[src/rtl/garrafas_pkg.sv]
// Shared types and defaults for the bottle filling line controller.
package garrafas_pkg;

    typedef enum logic [2:0] {
        StIdle      = 3'd0,
        StAdvance   = 3'd1,
        StFill      = 3'd2,
        StSeal      = 3'd3,
        StCount     = 3'd4,
        StCrateWait = 3'd5,
        StFault     = 3'd6
    } line_state_e;

    localparam int unsigned DefFillTimeout = 200;
    localparam int unsigned DefSealCycles  = 8;
    localparam int unsigned DefCrateSize   = 10;

    // Wide enough to hold the larger of the two terminal counts.
    function automatic int unsigned timer_width(input int unsigned a, input int unsigned b);
        int unsigned m;
        m = (a > b) ? a : b;
        return (m < 2) ? 1 : $clog2(m + 1);
    endfunction

endpackage

[src/rtl/line_timer.sv]
// Loadable up-counter with synchronous clear and a terminal-count compare.
module line_timer #(
    parameter int unsigned Width = 8
) (
    input  logic             clk,
    input  logic             reset,
    input  logic             clear_i,
    input  logic             load_i,
    input  logic [Width-1:0] load_val_i,
    input  logic             en_i,
    input  logic [Width-1:0] terminal_i,
    output logic [Width-1:0] count_o,
    output logic             tc_o
);

    logic [Width-1:0] cnt_d, cnt_q;

    always_comb begin
        cnt_d = cnt_q;
        if (clear_i) begin
            cnt_d = '0;
        end else if (load_i) begin
            cnt_d = load_val_i;
        end else if (en_i) begin
            cnt_d = cnt_q + 1'b1;
        end
    end

    always_ff @(posedge clk or negedge reset) begin
        if (!reset) begin
            cnt_q <= '0;
        end else begin
            cnt_q <= cnt_d;
        end
    end

    assign count_o = cnt_q;
    assign tc_o    = (cnt_q == terminal_i);

endmodule

[src/rtl/bottle_line_controller.sv]
// Bottle line sequencer: advance, fill, seal, count into crates, with fill-timeout fault.
module bottle_line_controller
    import garrafas_pkg::*;
#(
    parameter int unsigned FILL_TIMEOUT = DefFillTimeout,
    parameter int unsigned SEAL_CYCLES  = DefSealCycles,
    parameter int unsigned CRATE_SIZE   = DefCrateSize
) (
    input  logic       clk,
    input  logic       reset,
    input  logic       start,
    input  logic       stop,
    input  logic       bottle_at_fill,
    input  logic       level_full,
    input  logic       crate_ack,
    input  logic       clear_fault,
    output logic       conveyor_on,
    output logic       valve_open,
    output logic       cap_press,
    output logic       bottle_done,
    output logic       crate_full,
    output logic       alarm,
    output logic [3:0] count
);

    localparam int unsigned TimerW   = timer_width(FILL_TIMEOUT, SEAL_CYCLES);
    localparam logic [3:0]  CountMax = 4'(CRATE_SIZE - 1);

    line_state_e state_d, state_q;
    logic        bottle_q;
    logic        stop_pending_d, stop_pending_q;
    logic [3:0]  count_d, count_q;

    logic              bottle_rise;
    logic              stop_eff;
    logic              timer_clear;
    logic              timer_en;
    logic              timer_tc;
    logic [TimerW-1:0] timer_terminal;
    logic [TimerW-1:0] timer_count;

    assign bottle_rise = bottle_at_fill & ~bottle_q;
    // A stop seen in the deciding cycle counts as already pending.
    assign stop_eff    = stop_pending_q | stop;

    assign timer_clear    = (state_d != state_q);
    assign timer_en       = (state_q == StFill) || (state_q == StSeal);
    assign timer_terminal = (state_q == StFill) ? TimerW'(FILL_TIMEOUT - 1)
                                                : TimerW'(SEAL_CYCLES - 1);

    line_timer #(
        .Width (TimerW)
    ) u_timer (
        .clk        (clk),
        .reset      (reset),
        .clear_i    (timer_clear),
        .load_i     (1'b0),
        .load_val_i ('0),
        .en_i       (timer_en),
        .terminal_i (timer_terminal),
        .count_o    (timer_count),
        .tc_o       (timer_tc)
    );

    always_comb begin
        state_d = state_q;
        case (state_q)
            StIdle: begin
                if (start && !stop) state_d = StAdvance;
            end
            StAdvance: begin
                if (stop)             state_d = StIdle;
                else if (bottle_rise) state_d = StFill;
            end
            StFill: begin
                if (level_full)    state_d = StSeal;
                else if (timer_tc) state_d = StFault;
            end
            StSeal: begin
                if (timer_tc) state_d = StCount;
            end
            StCount: begin
                // count was advanced on entry, so zero here means the crate just filled.
                if (count_q == 4'd0) state_d = StCrateWait;
                else if (stop_eff)   state_d = StIdle;
                else                 state_d = StAdvance;
            end
            StCrateWait: begin
                if (crate_ack) state_d = stop_eff ? StIdle : StAdvance;
            end
            StFault: begin
                if (clear_fault) state_d = StIdle;
            end
            default: state_d = StIdle;
        endcase
    end

    always_comb begin
        stop_pending_d = stop_pending_q;
        if (state_d == StIdle) begin
            stop_pending_d = 1'b0;
        end else if (stop && (state_q == StFill || state_q == StSeal ||
                              state_q == StCount || state_q == StCrateWait)) begin
            stop_pending_d = 1'b1;
        end
    end

    // Advance on the edge into COUNT so bottle_done and the new count appear together.
    always_comb begin
        count_d = count_q;
        if (state_q == StSeal && state_d == StCount) begin
            count_d = (count_q == CountMax) ? 4'd0 : count_q + 4'd1;
        end
    end

    always_ff @(posedge clk or negedge reset) begin
        if (!reset) begin
            state_q        <= StIdle;
            bottle_q       <= 1'b0;
            stop_pending_q <= 1'b0;
            count_q        <= 4'd0;
        end else begin
            state_q        <= state_d;
            bottle_q       <= bottle_at_fill;
            stop_pending_q <= stop_pending_d;
            count_q        <= count_d;
        end
    end

    assign conveyor_on = (state_q == StAdvance);
    assign valve_open  = (state_q == StFill);
    assign cap_press   = (state_q == StSeal);
    assign bottle_done = (state_q == StCount);
    assign crate_full  = (state_q == StCrateWait);
    assign alarm       = (state_q == StFault);
    assign count       = count_q;

endmodule

[config.mk]
export PLATFORM = ihp-sg13g2
export DESIGN_NAME = bottle_line_controller
export DESIGN_NICKNAME = d
export VERILOG_FILES = /design/src/rtl/garrafas_pkg.sv /design/src/rtl/line_timer.sv /design/src/rtl/bottle_line_controller.sv
export SDC_FILE = /design/constraint.sdc
export NUM_CORES = 1
export LEC_CHECK = 0
export ABC_AREA = 1
export BUFFER_PORTS_ARGS = -buffer_cell sg13g2_buf_2
export CAP_MARGIN = 25
export CELL_PAD_IN_SITES_DETAIL_PLACEMENT = 0
export CELL_PAD_IN_SITES_GLOBAL_PLACEMENT = 1
export CORE_MARGIN = 20
export CORE_UTILIZATION = 43
export CTS_CLUSTER_DIAMETER = 50
export CTS_CLUSTER_SIZE = 4
export DETAILED_ROUTE_END_ITERATION = 8
export GPL_TIMING_DRIVEN = 0
export HOLD_SLACK_MARGIN = 0.05
export PLACE_DENSITY_LB_ADDON = 0.1
export SKIP_CTS_REPAIR_TIMING = 1
export SYNTH_ARGS = -nofsm -noshare
export SYNTH_HDL_FRONTEND = slang
export SYNTH_SLANG_ARGS = --single-unit
[constraint.sdc]
create_clock -name clk -period 1.6 [get_ports clk]
set_clock_uncertainty 0.15 [all_clocks]
set_input_delay 0.32 -clock clk [delete_from_list [all_inputs] [get_ports clk]]
set_output_delay 0.32 -clock clk [all_outputs]
set_load 0.1 [all_outputs]
Yosys cells after proc, flatten, opt, wreduce, memory -nomap -nowiden

Cells that the tools add are included.
W data, S select, Z words.

Register bits: 17
Input bits: 8
Output and inout bits: 10
Word-level logic and storage cells: 49

Add/subtract/negate cells: 2
Equality and inequality tests: 10
Muxes and demuxes: 17
Bitwise logic cells: 3
Reduce and logical (&&, ||, !) cells: 12

Operator list:

| cell                  | number |
|---|---|
| $mux W3               | 9 |
| $mux W8               | 3 |
| $pmux W3 S7           | 1 |
| $eq A3 B3 Y1 const B  | 4 |
| $add A8 B1 Y8 const B | 1 |
| $eq A8 B8 Y1          | 1 |
| $eq A3 B2 Y1 const B  | 2 |
| $logic_not A3 Y1      | 2 |
| $add A4 B1 Y4 const B | 1 |
| $eq A4 B4 Y1 const B  | 1 |
| $logic_not A4 Y1      | 1 |
| $mux W4               | 1 |
| $reduce_bool A2 Y1    | 2 |
| $eq A3 B1 Y1 const B  | 1 |
| $logic_and A1 B1 Y1   | 3 |
| $logic_or A1 B1 Y1    | 3 |
| $mux W1               | 3 |
| $ne A3 B3 Y1          | 1 |
| $and A1 B1 Y1         | 1 |
| $logic_not A1 Y1      | 1 |
| $not A1 Y1            | 1 |
| $or A1 B1 Y1          | 1 |

Longest topological paths before layout

Word-level depth: 8
Depth in mapped cells: 11
Mapped depth without buffers: 9

Hierarchy

A second synthesis with hierarchy kept.

Cells, all modules: 174
Area, all modules: 2184.5 um2

By module, submodules not included:

| module                 | times used | cells each | area each (um2) | sequential area each (um2) |
|---|---|---|---|---|
| bottle_line_controller | 1          | 87         | 1104.9          | 440.9 |
| line_timer             | 1          | 87         | 1079.6          | 391.9 |

Worst setup path after synthesis

OpenSTA, ideal clock, no wires.

Kind: register to register
From: register state_q[2]
To: register count_q[2] (netlist: count[2])
Setup time: 138 ps
Arrival time: 1566 ps
Required time: 1312 ps
Path slack: -254 ps
Cell stages (with the launch flop): 9
Path buffers: 1
Period minus slack after synthesis: 1854 ps
Cell sequence: dfrbpq_1 buf_8 inv_4 nand2_2 nor2_1 nand2_1 nor2b_1 nand2_1 xnor2_1

Elaborated cells between the ends (all ways): 20
Those cells by class: eq/ne: 8; mux: 10; reduce/logical: 2

RTL lines:

| element                  | RTL line                      | RTL |
|---|---|---|
| start: declaration       | bottle_line_controller.sv:29  | `line_state_e state_d, state_q;` |
| start signal: assignment | bottle_line_controller.sv:118 | `state_q <= StIdle;` |
| start signal: assignment | bottle_line_controller.sv:123 | `state_q <= state_d;` |
| $eq A3 B2 Y1 *           | n/a                           |  |
| net cap_press            | bottle_line_controller.sv:19  | `output logic cap_press,` |
| $pmux W3 S7              | bottle_line_controller.sv:67  | `case (state_q)` |
| $eq A3 B3 Y1             | bottle_line_controller.sv:111 | `if (state_q == StSeal && state_d == StCount) begin` |
| $logic_and A1 B1 Y1 *    | bottle_line_controller.sv:111 |  |
| end signal: assignment   | bottle_line_controller.sv:126 | `count_q <= count_d;` |
| end: declaration         | bottle_line_controller.sv:32  | `logic [3:0] count_d, count_q;` |

The timed path passes the listed nets; every way through them passes the cells marked *.
A chain may end at the register's enable or synchronous reset.

Worst setup path in the final report

From: register state_q[2]
To: output port valve_open

Longest elaborated chain between the ends: 1

Ends and longest elaborated chain:

| element          | RTL line                      | RTL |
|---|---|---|
| $eq A3 B2 Y1     | bottle_line_controller.sv:131 | `assign valve_open = (state_q == StFill);` |
| end: declaration | bottle_line_controller.sv:18  | `output logic valve_open,` |

No other way between the ends.

==> flow_summary.rst <==
.. list-table::
   :header-rows: 1

   * - Metric
     - Value
   * - Die width
     - 106 um
   * - Power per cell area
     - 638 mW/mm^2
   * - Clock-pin transition on the worst setup and hold timing paths
     - 0.06 ns
   * - Top FF cell, synth
     - sg13g2_dfrbpq_1
   * - Actual transition at the worst max-transition pin
     - 0.226 ns
   * - Detailed-route wire length per cell
     - 19.7 um
   * - Largest net degree at the start of global routing
     - 9
   * - Worst Hold Path Cells
     - 1
   * - Main combinational cell family by area after synthesis
     - simple AND/OR/NAND/NOR gates
   * - Vias
     - 884
   * - Simple-gate portion of the synthesized area
     - 0.358
   * - Total number of clock tree sinks
     - 17
   * - Internal reg-to-reg setup slack
     - 0.17 ns
   * - Global-route usage over all layers
     - 0.0439
   * - Startpoint kind of the worst setup timing path
     - register
   * - Via count of the first global-routing pass
     - 870
   * - Number of detailed-routing iterations run before antenna repair
     - 4
   * - Number of maximum-capacitance constraint violations
     - 0
   * - Slew Limit Headroom
     - 0.910
   * - Max Fclk
     - 0.677 GHz
   * - Fin Hold WS
     - 0.161 ns
   * - Number of nets in the finished design
     - 167
   * - Wire length of the first global-routing pass
     - 5.13 mm
   * - Period utilization
     - 0.923
   * - Number of cell instances on the worst register-to-register path
     - 8
   * - Worst r2r dst
     - u_timer.count_o[4]
   * - Diodes inserted
     - 0
   * - DRC violation count after routing
     - 0
   * - Later-pin clock latency in the skew report
     - 0.19 ns
   * - Syn-to-layout area delta
     - 16.3%
   * - Top Ports
     - 18
   * - Leak pwr
     - 122 nW
   * - Placed wire-length estimate after detailed placement
     - 2.45 mm
   * - Total standard cell area after synthesis
     - 0.00185 sq mm
   * - Number of hold violations in the final report
     - 0
   * - Unrepaired setup endpoints after global routing
     - no
   * - Buffers added on ports
     - 17
   * - Deepest level of the CTS H-tree
     - 2
   * - Clock buffer count from CTS
     - 5
   * - Die footprint
     - 0.0112 sq mm
   * - Capture endpoint of the worst hold path
     - count[2]
   * - Number of cell rows
     - 16
   * - Height of the die
     - 106 um
   * - Number of distinct library cell variants in the gate-level netlist after synthesis
     - 20
   * - Post-synthesis sequential area ratio
     - 0.449
   * - Root Buffer
     - sg13g2_buf_2
   * - Core area
     - 0.00395 sq mm
   * - Final wirelength
     - 3.15 mm
   * - Setup_tns
     - 0 ns
   * - Commonest cells after routing, fill and taps aside
     - sg13g2_buf_2 (21), sg13g2_nand2_1 (19), sg13g2_nor2_1 (19)
   * - Most common cell after layout, fill and taps aside
     - sg13g2_buf_2
   * - Reg-to-reg critical path startpoint
     - state_q[2]
   * - Initial standard-cell utilization of the core
     - 0.470
   * - Antenna Violating Nets Remaining
     - 0
   * - Worst hold path startpoint
     - count[2]
   * - Critical path required time
     - 1.13 ns
   * - Min-delay worst type
     - register to register
   * - Avg Vias per Cell
     - 5.53
   * - Kind of critical path
     - register to primary output
   * - Buffers from clock root to sink, at most
     - 2
   * - Final worst path period need
     - 1.48 ns
   * - Tapcell count
     - 0
   * - Multiplexer fraction of the synthesized cell area
     - 0
   * - Proportion of layout cells with a drive suffix above 1
     - 0.250
   * - Result of the run
     - finished clean
   * - Area fraction in compound gates after synthesis
     - 0.0411
   * - Mean cell area of the mapped netlist
     - 14.3 sq um
   * - Final Wtd Congestion
     - 0.453
   * - Final count of negative-setup-slack endpoints
     - 0
   * - Maximum VDD drop
     - 7.91 mV
   * - Initial antenna violation count
     - 0
   * - Number of max-slew violations in the final report
     - 0
   * - Post-synthesis net count
     - 138
   * - First DRT Iteration DRCs
     - 41
   * - Capturing element type of the critical path
     - primary output
   * - Max-fanout violation count
     - 0
   * - Yosys reg bits
     - 17
   * - Yosys Warn Count
     - 1
   * - Data arrival time of the critical path
     - 1.01 ns
   * - Max FO, Critical Path
     - 8
   * - TritonCTS clock tree
     - done
   * - Synthesized-area fraction occupied by xor and xnor cells
     - 0.0705
   * - Total grt overflow
     - 0
   * - Synth Instances
     - 130
==> through the flow <==
step | utilization | worst slack, ns | std cells | area, sq um | total power, mW
finish | 0.546 | 0.124 | 160 | 2160 | 1.38
global route | 0.546 | 0.0399 | 160 | 2160 | 1.45
CTS | 0.535 | -0.0319 | 158 | 2110 | 1.37
detailed placement | 0.519 | 0.146 | 150 | 2050 | 1.20
global placement | 0.514 | 0.250 | 147 | 2030 | 1.20
floorplan | - | -0.0619 | 130 | 1870 | 1.09
==> sequential cells by signal, indices dropped and copies added (netlist names) <==
signal / count
state_q: 3
bottle_q: 1
stop_pending_q: 1
count: 4
u_timer.count_o: 8
==> layout make-up <==
class | count | area (sq um)
multi-input combinational | 96 | 889
clock buffer | 5 | 45.4
inverter | 14 | 88.9
clock inverter | 3 | 16.3
fill | 232 | 1790
sequential | 17 | 835
timing repair buffer | 22 | 221
buffer | 3 | 61.7
==> worst max path at each step <==
stage / to / cells after the start / slack, ns / from
6_report: valve_open / 4 / 0.12 / state_q[2]
5_1_grt: cap_press / 6 / 0.04 / state_q[2]
4_1_cts: cap_press / 6 / -0.03 / state_q[2]
3_5_place_dp: u_timer.count_o[4] / 11 / 0.15 / state_q[2]
3_3_place_gp: u_timer.count_o[0] / 7 / 0.25 / crate_ack
2_1_floorplan: u_timer.count_o[0] / 7 / -0.06 / state_q[1]
==> routing by layer <==
layer / vias to the layer above / track usage / wire length (um)
Metal1: 487 / - / -
Metal2: 381 / 0.118 / 1780
Metal4: 0 / 0 / 57
Metal3: 16 / 0.0645 / 1310
Metal5: - / 0 / 0
==> worst max-delay path, stage by stage (launching register included) <==
cell	delay [ns]
sg13g2_dfrbpq_1	0.19
sg13g2_buf_8	0.07
sg13g2_buf_2	0.12
sg13g2_nor3_2	0.17
sg13g2_buf_2	0.26
==> logic make-up after synthesis <==
group | after synthesis
xor gates and xnor gates | 9
DFF | 17
AOI/OAI and AO/OA | 8
buffers and inverters | 17
and+or+nand+nor | 79
==> synth_stat cells (2+ instances only) <==
master,n,area [sq um]
sg13g2_nand2_2,2,21.8
sg13g2_xnor2_1,9,131
sg13g2_inv_4,2,21.8
sg13g2_a21oi_1,4,36.3
sg13g2_buf_8,2,47.2
sg13g2_nor2_1,22,160
sg13g2_nor2b_1,2,18.1
sg13g2_o21ai_1,3,27.2
sg13g2_nand3_1,9,81.6
sg13g2_dfrbpq_1,17,833
sg13g2_nand4_1,2,21.8
sg13g2_nand2b_1,3,27.2
sg13g2_inv_1,11,59.9
sg13g2_nor3_2,2,32.7
sg13g2_nand2_1,20,145
sg13g2_nor3_1,16,145
==> power by group <==
group          total, mW  internal, mW  switching (mW)
logic              0.518         0.168           0.349
clock network      0.165        0.0676          0.0972
registers          0.694         0.661          0.0326
Note: power is estimated with default switching activity, not from simulation.
